<file path="src/rtl/bw_icache_fill_ctrl_pkg.sv">
// Shared types and constants for the instruction-cache line fill controller.
package rfBlackWidowPkg;

    localparam int LINE_OFS = 6;

    typedef enum logic [2:0] {
        ST_IDLE,
        ST_REQ,
        ST_FILL,
        ST_COMMIT,
        ST_INV,
        ST_ERR
    } fill_state_e;

endpackage

</file>
<file path="src/rtl/bw_icache_victim_rr.sv">
// Round-robin victim way selector; steps once per committed line fill.
module bw_icache_victim_rr #(
    parameter int WAYS = 4
) (
    input  logic       clk,
    input  logic       rst,
    input  logic       adv,
    output logic [1:0] way
);

    logic [1:0] way_q, way_d;

    always_comb begin
        way_d = way_q;
        if (adv) begin
            way_d = (way_q == 2'(WAYS - 1)) ? 2'd0 : way_q + 2'd1;
        end
    end

    always_ff @(posedge clk or posedge rst) begin
        if (rst) way_q <= 2'd0;
        else     way_q <= way_d;
    end

    assign way = way_q;

endmodule

</file>
<file path="src/rtl/bw_icache_fill_ctrl.sv">
// I-cache miss fill controller: bursts a line from memory into the data RAM,
// sets the valid bit on completion and serialises invalidates with fills.
module bw_icache_fill_ctrl
    import rfBlackWidowPkg::*;
#(
    parameter int AWID  = 32,
    parameter int WAYS  = 4,
    parameter int LINES = 128,
    parameter int BEATS = 4,
    parameter int DWID  = 128
) (
    input  logic            rst,
    input  logic            clk,
    input  logic            miss,
    input  logic [AWID-1:0] miss_ip,
    output logic            miss_done,
    output logic            miss_err,
    input  logic            inv_req,
    input  logic            inv_all,
    input  logic [AWID-1:0] inv_adr,
    output logic            inv_ack,
    output logic            mem_req,
    output logic [AWID-1:0] mem_adr,
    input  logic            mem_ack,
    input  logic            mem_vld,
    input  logic [DWID-1:0] mem_dat,
    input  logic            mem_err,
    output logic            dat_we,
    output logic [1:0]      dat_way,
    output logic [1:0]      dat_beat,
    output logic [DWID-1:0] dat_o,
    output logic            v_wr,
    output logic [1:0]      v_way,
    output logic [AWID-1:0] v_ip,
    output logic            v_invce,
    output logic            v_invline,
    output logic            v_invall,
    output logic [AWID-1:0] v_adr,
    output logic            busy
);

    localparam int         IDX_W     = $clog2(LINES);
    localparam logic [1:0] LAST_BEAT = 2'(BEATS - 1);

    fill_state_e     state_q, state_d;
    logic [AWID-1:0] ip_q, ip_d;
    logic [1:0]      way_q, way_d;
    logic [1:0]      cnt_q, cnt_d;
    logic [1:0]      victim;
    logic            adv;

    // Set index of the line in flight; kept for debug visibility only.
    logic [IDX_W-1:0] unused_set;
    assign unused_set = ip_q[LINE_OFS +: IDX_W];

    bw_icache_victim_rr #(.WAYS(WAYS)) u_victim (
        .clk (clk),
        .rst (rst),
        .adv (adv),
        .way (victim)
    );

    always_comb begin
        state_d   = state_q;
        ip_d      = ip_q;
        way_d     = way_q;
        cnt_d     = cnt_q;
        adv       = 1'b0;
        miss_done = 1'b0;
        miss_err  = 1'b0;
        inv_ack   = 1'b0;
        mem_req   = 1'b0;
        mem_adr   = '0;
        dat_we    = 1'b0;
        dat_way   = 2'd0;
        dat_beat  = 2'd0;
        dat_o     = '0;
        v_wr      = 1'b0;
        v_way     = 2'd0;
        v_ip      = '0;
        v_invce   = 1'b0;
        v_invline = 1'b0;
        v_invall  = 1'b0;
        v_adr     = '0;

        case (state_q)
            ST_IDLE: begin
                if (inv_req) begin
                    state_d = ST_INV;
                end else if (miss) begin
                    ip_d    = miss_ip;
                    way_d   = victim;
                    state_d = ST_REQ;
                end
            end
            ST_REQ: begin
                mem_req = 1'b1;
                mem_adr = {ip_q[AWID-1:LINE_OFS], {LINE_OFS{1'b0}}};
                if (mem_ack) begin
                    cnt_d   = 2'd0;
                    state_d = ST_FILL;
                end
            end
            ST_FILL: begin
                if (mem_vld && mem_err) begin
                    state_d = ST_ERR;
                end else if (mem_vld) begin
                    dat_we   = 1'b1;
                    dat_way  = way_q;
                    dat_beat = cnt_q;
                    dat_o    = mem_dat;
                    cnt_d    = cnt_q + 2'd1;
                    if (cnt_q == LAST_BEAT) state_d = ST_COMMIT;
                end
            end
            ST_COMMIT: begin
                v_wr      = 1'b1;
                v_way     = way_q;
                v_ip      = ip_q;
                miss_done = 1'b1;
                adv       = 1'b1;
                // An invalidate held off during the fill issues right after,
                // so a same-line invalidate leaves the line invalid.
                state_d   = inv_req ? ST_INV : ST_IDLE;
            end
            ST_ERR: begin
                miss_err = 1'b1;
                state_d  = inv_req ? ST_INV : ST_IDLE;
            end
            ST_INV: begin
                v_invce   = 1'b1;
                v_invall  = inv_all;
                v_invline = ~inv_all;
                v_adr     = inv_adr;
                inv_ack   = 1'b1;
                state_d   = ST_IDLE;
            end
            default: state_d = ST_IDLE;
        endcase
    end

    assign busy = (state_q != ST_IDLE);

    always_ff @(posedge clk or posedge rst) begin
        if (rst) begin
            state_q <= ST_IDLE;
            ip_q    <= '0;
            way_q   <= 2'd0;
            cnt_q   <= 2'd0;
        end else begin
            state_q <= state_d;
            ip_q    <= ip_d;
            way_q   <= way_d;
            cnt_q   <= cnt_d;
        end
    end

endmodule
</file>
<file path="config.mk">
export PLATFORM = ihp-sg13g2
export DESIGN_NAME = bw_icache_fill_ctrl
export DESIGN_NICKNAME = d
export VERILOG_FILES = /design/src/rtl/bw_icache_fill_ctrl_pkg.sv /design/src/rtl/bw_icache_victim_rr.sv /design/src/rtl/bw_icache_fill_ctrl.sv
export SDC_FILE = /design/constraint.sdc
export NUM_CORES = 1
export LEC_CHECK = 0
export BUFFER_PORTS_ARGS = -buffer_cell sg13g2_buf_2
export CAP_MARGIN = 10
export CORE_MARGIN = 20
export CORE_UTILIZATION = 36
export CTS_BUF_LIST = sg13g2_buf_8 sg13g2_buf_16
export CTS_CLUSTER_SIZE = 5
export DETAILED_ROUTE_END_ITERATION = 10
export GPL_TIMING_DRIVEN = 0
export PLACE_DENSITY = 0.85
export SLEW_MARGIN = 20
export SYNTH_ARGS = -nofsm -noshare
export SYNTH_HDL_FRONTEND = slang
export SYNTH_SLANG_ARGS = --single-unit
</file>
<file path="constraint.sdc">
create_clock -name clk -period 1.6 [get_ports clk]
set_input_delay 0.4 -clock clk [delete_from_list [all_inputs] [get_ports clk]]
set_output_delay 0.4 -clock clk [all_outputs]
set_load 0.02 [all_outputs]
</file>
* Yosys cells after proc, flatten, opt, wreduce, memory -nomap -nowiden *
Index checks and enable logic that the tools add are counted.

word-level totals
  register bits = 41
  bits of input ports = 200
  output and inout port bits = 240
  word-level logic and storage cells = 65

cells by class
  $add $sub $neg = 2
  equal/unequal tests = 13
  multiplexer cells = 35
  bitwise logic cells = 2
  reduce and logical (&&, ||, !) cells = 8

operators by type and width
  kind                 number
  $mux 128             3
  $mux 32              3
  $mux 2               11
  $mux 3               7
  $pmux 3 s4           1
  $mux 1               9
  $ne 3x3->1 const B   3
  $reduce_and 4->1     2
  $eq 3x2->1 const B   2
  $eq 3x3->1 const B   2
  $ne 2x2->1 const B   3
  $add 2x1->2 const B  2
  $eq 2x2->1 const B   2
  $pmux 2 s2           1
  $eq 3x1->1 const B   1
  $logic_not 3->1      1
  $reduce_and 3->1     1
  $reduce_bool 3->1    1
  $not 1->1            2
  $reduce_bool 2->1    1
  $reduce_or 2->1      1
  $logic_and 1x1->1    1

* Longest topological paths before layout *
Gate-level depths: netlist (run 1).

  word-level depth = 5
  gate-level depth with buffers = 7

* Cells and area by module *
A second synthesis (run 1) with hierarchy kept.

unflattened totals
  cell total of the unflattened synthesis = 387
  area total of the unflattened synthesis = 5715.2 um^2

by module, submodules not included
  module               times used  cells each  area each (um^2)
  bw_icache_fill_ctrl  1           381         5571.9
  bw_icache_victim_rr  1           6           143.3

* Worst setup path after synthesis (run 1) *
OpenSTA, ideal clock, no wires.

  kind = input-to-output
  start = input mem_err
  end = output dat_o[100]
  data arrival time = 1.045 ns
  slack = 0.155 ns
  stages on the path = 7
  cells stage by stage = nand2_1 and3_2 nand2_2 inv_4 buf_8 buf_8 and2_1

between the ends
  cells in the longest elaborated chain, start to end = 3

RTL lines
  what                line                        text
  start: declaration  bw_icache_fill_ctrl.sv:27   input logic mem_err,
  $logic_and 1x1->1   bw_icache_fill_ctrl.sv:105  if (mem_vld && mem_err) begin
  $mux 128            bw_icache_fill_ctrl.sv:105
  $mux 128            bw_icache_fill_ctrl.sv:86   case (state_q)
  end: declaration    bw_icache_fill_ctrl.sv:31   output logic [DWID-1:0] dat_o,

Every way passes these cells.

* Worst setup path after layout (run 1) *
  start = input mem_vld
  end = output dat_o[73]

between the ends
  cells in the longest elaborated chain, start to end = 3
  elaborated cells between the ends (all ways) = 4

RTL lines
  what                                                  line                                                    text
  start: declaration                                    bw_icache_fill_ctrl.sv:25                               input logic mem_vld,
  $mux 128 / $logic_and 1x1->1 (equally long branches)  bw_icache_fill_ctrl.sv:107, bw_icache_fill_ctrl.sv:105
  $mux 128 *                                            bw_icache_fill_ctrl.sv:105
  $mux 128 *                                            bw_icache_fill_ctrl.sv:86

Mark *: on every way between the ends. The rest lies on a longest branch, timed or not.

==> summary.txt, run 1 <==
Outcome
  – Outcome: finished with violations
  – Failing checks: setup timing

Detailed routing
  – Vias: 5170
  – Routed WL: 37900 µm
  – Vias/cell: 5.67
  – Detail Route Antenna Nets: 0
  – WL/cell: 41.5 µm
  – DRT Pass-1 Iters: 4
  – DRC: 0
  – DRT iter0 DRCs: 480

Final layout
  – Area Overhead vs Synth: 138%
  – Layout cell share with drive strength beyond 1: 60.7%
  – Footprint of the multi-input gates: 0.00313 mm²
  – Finished Layout Cells: 912
  – Register area: 0.00201 mm²
  – Fin nets: 1107
  – Diode count: 0
  – Final Util: 88.6%
  – Total of fill cells in the finished design: 387

Yosys
  – Syn_area_per_cell: 14.7 µm²
  – Yosys warnings: 1
  – Mapped cell area: 0.00561 mm²
  – Synth unique cells: 30
  – Post-Syn Instances: 381
  – Sequential share of the synthesized area: 35.8%
  – Seq cells post-synth: 41

Power
  – Sequential Power Share: 29.2%
  – P_int: 5.35 mW
  – Lkg Pwr: 348 nW
  – Psw: 2.66 mW
  – Max IR drop VDD: 0.00748 V
  – Power density cells: 601 mW/mm²
  – Switching share of total power: 33.2%
  – Combinational fraction of design power: 62.0%
  – Clock Power Share: 8.8%

Critical path
  – Crit path arrival time: 1400 ps
  – R2r worst-path depth: 14
  – Critical Path End Type: output port
  – Crit Path Max Fanout: 8
  – CP startpoint kind: input port
  – Crit path kind: in2out
  – Worst Path Required: 1200 ps

GRT
  – Pin count of the biggest net entering global routing: 11
  – Total grt overflow: 0
  – First-pass GRT wire length: 43100 µm
  – Initial antenna violation count: 0
  – Tot GR Track Use: 15.0%
  – Vias in the first global route: 4760

Floorplan
  – Die Wd: 165 µm
  – Core Area: 0.0150 mm²
  – Starting Density: 37.3%
  – Die Span Y: 165 µm
  – Number of core rows: 32
  – DIE AREA: 0.0272 mm²
  – Num tapcells: 0
  – IO Pins: 440

Placement
  – # port buffers: 433
  – Hpwl dp: 25300 µm
  – Routability congestion estimate: 0.635
  – Placed instance count: 852

STA
  – # setup viols final: 126
  – Final period utilization: 113%
  – Fin Hold WS: 283 ps
  – Max-fanout violation count: 0
  – Slew Viols, Final: 0
  – Slew Limit Headroom: 90.2%
  – Worst Skew: 2.39 ps
  – Max Fclk: 555 MHz
  – Final hold violations: 0
  – Period minus WS final: 1800 ps
  – Worst slew pin tran: 246 ps
  – RSZ-0062 raised after global routing: yes
  – Setup ws final: -202 ps

Clocking
  – CTS H-tree depth: 3
  – Root Driver: buf_8
  – Max clock buf depth: 2
  – Clk Latency, worst-skew pair: 170 ps
  – TritonCTS clock tree: built
  – Clk pin slew, worst setup/hold paths: 30 ps
  – Cts bufs inserted: 9
  – CTS sink count: 41

Hold path
  – Hold path cells: 1
  – HP Class: reg2reg

Run
  – Max-cap check violation count: 0
==> logic make-up (layout without fill, tap and decap cells) <==
logic type	Yosys count	after routing	synth area share, %
AO/OA/AOI/OAI	8	8	1.55
XOR/XNOR	2	2	0.517
buffers and inverters	42	568	9.67
flip-flops	41	41	35.8
multiplexers	35	35	11.3
other	1	6	0.129
AND/OR/NAND/NOR	252	252	41.0
==> synth_stat cells, drive strengths merged <==
cell type	instances	area share (%)
dfrbpq	41	36
nand4	1	0.19
a221oi	1	0.26
nor4	1	0.19
a22oi	3	0.58
inv	5	0.58
or2	1	0.16
mux2	35	11
tielo	1	0.13
buf	37	9.1
nand2b	2	0.32
xor2	1	0.26
nor3	3	0.61
nand2	6	0.84
nor2b	5	0.87
a21o	1	0.23
and2	226	37
xnor2	1	0.26
and3	3	0.68
nor2	4	0.58
o21ai	3	0.49
==> worst paths after layout <==
| check | start | to | slack (ps) |
|---|---|---|---|
| min in group asynchronous | rst | state_q[2] | 650 |
| min | u_victim.way[1] | u_victim.way[1] | 280 |
| min reg2reg | u_victim.way[1] | u_victim.way[1] | 280 |
| max reg2reg | state_q[0] | state_q[1] | 0 |
| max in group asynchronous | rst | ip_q[0] | 380 |
| max | mem_vld | dat_o[73] | -200 |
==> timing repair <==
| item | 4_1_cts | 5_1_grt |
|---|---|---|
| setup endpoints to repair | 209 | 187 |
| setup buffers | 42 | 10 |
| pin swaps | 71 | 65 |
| hold buffers | 0 | 0 |
| resized for setup | 146 | 151 |
| cloned | 0 | 0 |
==> worst max-delay path, cell delays in order <==
cell	delay (ps)
buf_16	50
nor2b_2	30
a22oi_1	130
buf_1	110
nand2_2	80
inv_4	40
buf_8	80
buf_16	80
buf_8	80
buf_8	80
and2_1	130
buf_8	100
==> metal layers <==
metal | wire length [µm] | GRT usage, % | vias to the layer above
Metal1 | - | - | 2266
Metal2 | 17900 | 37.7 | 2518
Metal3 | 16200 | 22.9 | 378
Metal5 | 42 | 0 | -
Metal4 | 3760 | 1.10 | 8
==> flip-flops by register name, summed over array words and instances, names as in the netlist <==
signal,count
state_q,3
ip_q,32
cnt_q,2
u_victim.way,2
way_q,2
==> final cells by class <==
cell class              count  share of cell area (%)
flip-flops and latches     41                    15.1
tie cells                   6                   0.327
inverters                   5                   0.259
clock buffers               9                    1.59
clock inverters             7                   0.286
multi-input cells         297                    23.5
plain buffers              35                    5.83
repair buffers            512                    53.1
==> power groups by stage <==
stage | Combinational (mW) | Clock, mW | Sequential (mW)
final | 4.97 | 0.702 | 2.34
after global placement | 3.02 | 0 | 2.33
after global routing | 5.17 | 0.748 | 2.38
after CTS | 3.99 | 0.709 | 2.33
after detailed placement | 3.19 | 0 | 2.33
after floorplan | 1.92 | 0 | 2.25
==> cells in the final DEF (no fill, tap or decap), drive strengths merged <==
master | netlist | routed
a21o | 1 | 1
a221oi | 1 | 1
a22oi | 3 | 3
and2 | 226 | 226
and3 | 3 | 3
buf | 37 | 556
dfrbpq | 41 | 41
inv | 5 | 12
mux2 | 35 | 35
nand2 | 6 | 6
nand2b | 2 | 2
nand4 | 1 | 1
nor2 | 4 | 4
nor2b | 5 | 5
nor3 | 3 | 3
nor4 | 1 | 1
o21ai | 3 | 3
or2 | 1 | 1
tielo | 1 | 6
xnor2 | 1 | 1
xor2 | 1 | 1
==> per-stage QoR <==
step	cell area (µm²)	total power [mW]	setup WS (ps)	setup TNS, ps
floorplan	5650	4.18	155	0
global placement	9570	5.34	-90.4	-5770
detailed placement	9810	5.52	-616	-54880
CTS	11800	7.04	-46.9	-2210
global route	13300	8.31	-245	-21880
finish	13300	8.02	-202	-15510
(Power assumes the default switching activity.)
==> run 2: changes to the inputs <==
--- a/config.mk
+++ b/config.mk
@@ -9,7 +9,7 @@
 export CAP_MARGIN = 10
 export CORE_MARGIN = 20
 export CORE_UTILIZATION = 36
-export CTS_BUF_LIST = sg13g2_buf_8 sg13g2_buf_16
+export CTS_BUF_LIST = sg13g2_buf_4 sg13g2_buf_8 sg13g2_buf_16
 export CTS_CLUSTER_SIZE = 5
 export DETAILED_ROUTE_END_ITERATION = 10
 export GPL_TIMING_DRIVEN = 0
==> run 2 against run 1 <==
Effect of this change:
- the run still ends with setup timing unresolved
- critical path depth is 2 lower
- cell area is essentially flat
- power down 2.8%
- non-clock buffer count decreased by 4
- register-to-register slack improved by 40 ps
- clock power is 34% lower
- worst hold slack improved by 3.4 ps
- global-route usage is essentially flat
- final cell count is 0.44% lower
- critical path type is now reg2out
==> summary.txt, run 2 (synthesis results as in run 1) <==
Outcome
  – Outcome: finished with violations
  – Failing checks: setup timing

Run
  – Max-cap check violation count: 0 (unchanged)

Final layout
  – Footprint of the multi-input gates: 0.00315 mm² (+0.41%)
  – Biggest register: ip_q
  – Diode count: 0 (unchanged)
  – Fin nets: 1103 (-0.36%)
  – Total of fill cells in the finished design: 383 (-1.0%)
  – Finished Cell Area: 0.0133 mm² (about the same)
  – Layout cell share with drive strength beyond 1: 61.9% (+1.1 points)
  – Finished Layout Cells: 908 (-0.44%)
  – Register area: 0.00201 mm² (unchanged)
  – Area Overhead vs Synth: 137% (about the same)
  – Commonest non-fill, non-tap cell in the layout: buf_2
  – Max reg flops: 32 (unchanged)
  – Most frequent cells in the layout: buf_2 (307), and2_1 (180), buf_8 (160)
  – Largest registers in the final layout: ip_q: 32 flops, state_q: 3 flops

STA
  – RSZ-0062 raised after global routing: yes
  – Worst Skew: 5.93 ps (+3.54 ps)
  – Final hold violations: 0 (unchanged)
  – Max-fanout violation count: 0 (unchanged)
  – Max Fclk: 555 MHz (about the same)
  – Setup ws final: -202 ps (-0.166 ps)
  – Period minus WS final: 1800 ps (+0.166 ps)
  – Final period utilization: 113% (about the same)
  – Slew Viols, Final: 0 (unchanged)
  – Worst slew pin tran: 258 ps (+11.9 ps)
  – Slew Limit Headroom: 89.7% (-0.47 points)
  – # setup viols final: 168 (+33%)

Placement
  – Routability congestion estimate: 0.635 (unchanged)
  – DP Area: 0.00981 mm² (unchanged)
  – # port buffers: 433 (unchanged)
  – Hpwl dp: 25300 µm (unchanged)
  – Placed instance count: 852 (unchanged)

Critical path
  – Critical Path End Type: output port
  – CP startpoint kind: flip-flop
  – CP top delay family: buffers and inverters
  – Crit-path slowest cell: dfrbpq_2
  – Crit path arrival time: 1400 ps (about the same)
  – Crit Path Max Fanout: 8 (unchanged)
  – End point of the critical path: dat_o[93]
  – Number of cells on the critical path: 10 (-2)
  – RR Startpoint: state_q[0]
  – CP peak stage delay: 210 ps (+80 ps)
  – R2r endpoint: state_q[1]
  – R2R setup slack: 40 ps (+40 ps)
  – Crit path from: state_q[0]
  – Worst Path Buf+Inv: 6 (-2)
  – Crit path kind: reg2out
  – Cell repeated most along the worst path: buf_8
  – Worst Path Required: 1200 ps (about the same)
  – R2r worst-path depth: 13 (-1)
  – CP cell instances: nor2b_2, a22oi_1, nand2_2, inv_4, buf_8, buf_16, buf_8, buf_8, and2_1, buf_8

Detailed routing
  – Detail Route Antenna Nets: 0 (unchanged)
  – DRC: 0 (unchanged)
  – DRT iter0 DRCs: 465 (-3.1%)
  – Vias/cell: 5.83 (+2.8%)
  – WL/cell: 41.4 µm (-0.30%)
  – DRT Pass-1 Iters: 5 (+1)
  – Vias: 5292 (+2.4%)
  – Routed WL: 37600 µm (-0.74%)

Floorplan
  – IO Pins: 440 (unchanged)
  – Num tapcells: 0 (unchanged)
  – DIE AREA: 0.0272 mm² (unchanged)
  – Die Wd: 165 µm (unchanged)
  – Die Span Y: 165 µm (unchanged)
  – Number of core rows: 32 (unchanged)
  – Starting Density: 37.3% (unchanged)
  – Core Area: 0.0150 mm² (unchanged)

GRT
  – Pin count of the biggest net entering global routing: 11 (unchanged)
  – First-pass GRT wire length: 42800 µm (-0.78%)
  – Tot GR Track Use: 14.9% (-0.041 points)
  – Total grt overflow: 0 (unchanged)
  – Vias in the first global route: 4682 (-1.6%)
  – Initial antenna violation count: 0 (unchanged)

Power
  – Lkg Pwr: 351 nW (+0.64%)
  – Max IR drop VDD: 0.0108 V (+45%)
  – Power density cells: 585 mW/mm² (-2.7%)

Clocking
  – Max clock buf depth: 2 (unchanged)
  – Root Driver: buf_4
  – CTS sink count: 41 (unchanged)
  – # hold bufs at CTS: 0 (unchanged)
  – CTS H-tree depth: 3 (unchanged)
  – TritonCTS clock tree: built
  – Cts bufs inserted: 9 (unchanged)
  – Clk Latency, worst-skew pair: 230 ps (+60 ps)
  – Clk pin slew, worst setup/hold paths: 50 ps (+20 ps)

Hold path
  – HP Class: reg2reg
## run 2: cell types whose count changed in the layout (fill, tap and decap cells not counted)
cell | previous run | this run
buf_8 | 179 | 160
and2_1 | 187 | 180
buf_16 | 14 | 20
and2_2 | 39 | 46
buf_1 | 55 | 50
buf_4 | 3 | 15
buf_2 | 305 | 307
## run 2: how the worst min path moves through the flow
stage / from / endpoint / depth (start not counted)
2_1_floorplan: u_victim.way[1] / u_victim.way[1] / 1
3_3_place_gp: u_victim.way[1] / u_victim.way[1] / 1
3_5_place_dp: u_victim.way[0] / u_victim.way[0] / 1
4_1_cts: u_victim.way[1] / u_victim.way[1] / 1
5_1_grt: u_victim.way[1] / u_victim.way[1] / 1
6_report: u_victim.way[1] / u_victim.way[1] / 1
## run 2: timing repair
item	4_1_cts	5_1_grt
pin swaps	94	43
gates resized for setup	191	116
setup endpoints to repair	220	206
setup buffers	34	15
## run 2: per-stage QoR
stage	setup WS [ps]	hold slack (ps)	utilization [%]	setup TNS, ps	power [mW]
detailed placement	-616	285	65.3	-54880	5.52
floorplan	155	260	-	0	4.18
CTS	-88.7	293	80.9	-6380	6.99
finish	-202	286	88.6	-19480	7.79
global placement	-90.4	273	63.7	-5770	5.34
global route	-265	311	88.6	-31800	8.06
## run 2: final cells by class
class,count,share of cell area [%]
multi-input cells,297,23.6
clock buffers,9,0.981
inverters,5,0.259
clock inverters,7,0.286
repair buffers,508,53.8
tie cells,6,0.327
flip-flops and latches,41,15.1
plain buffers,35,5.58
## run 2: power breakdown
part	internal [mW]	switching [mW]
logic	2.85	2.14
clock network	0.220	0.240
registers	2.09	0.254
total	5.16	2.63
## run 2: routing by layer
layer / share of wire [%] / wire length [µm] / track usage (%) / vias up
Metal5: 0.13 / 49 / 0 / -
Metal4: 8.6 / 3250 / 1.30 / 10
Metal3: 43 / 16200 / 23.2 / 391
Metal2: 48 / 18100 / 36.9 / 2633
Metal1: - / - / - / 2258
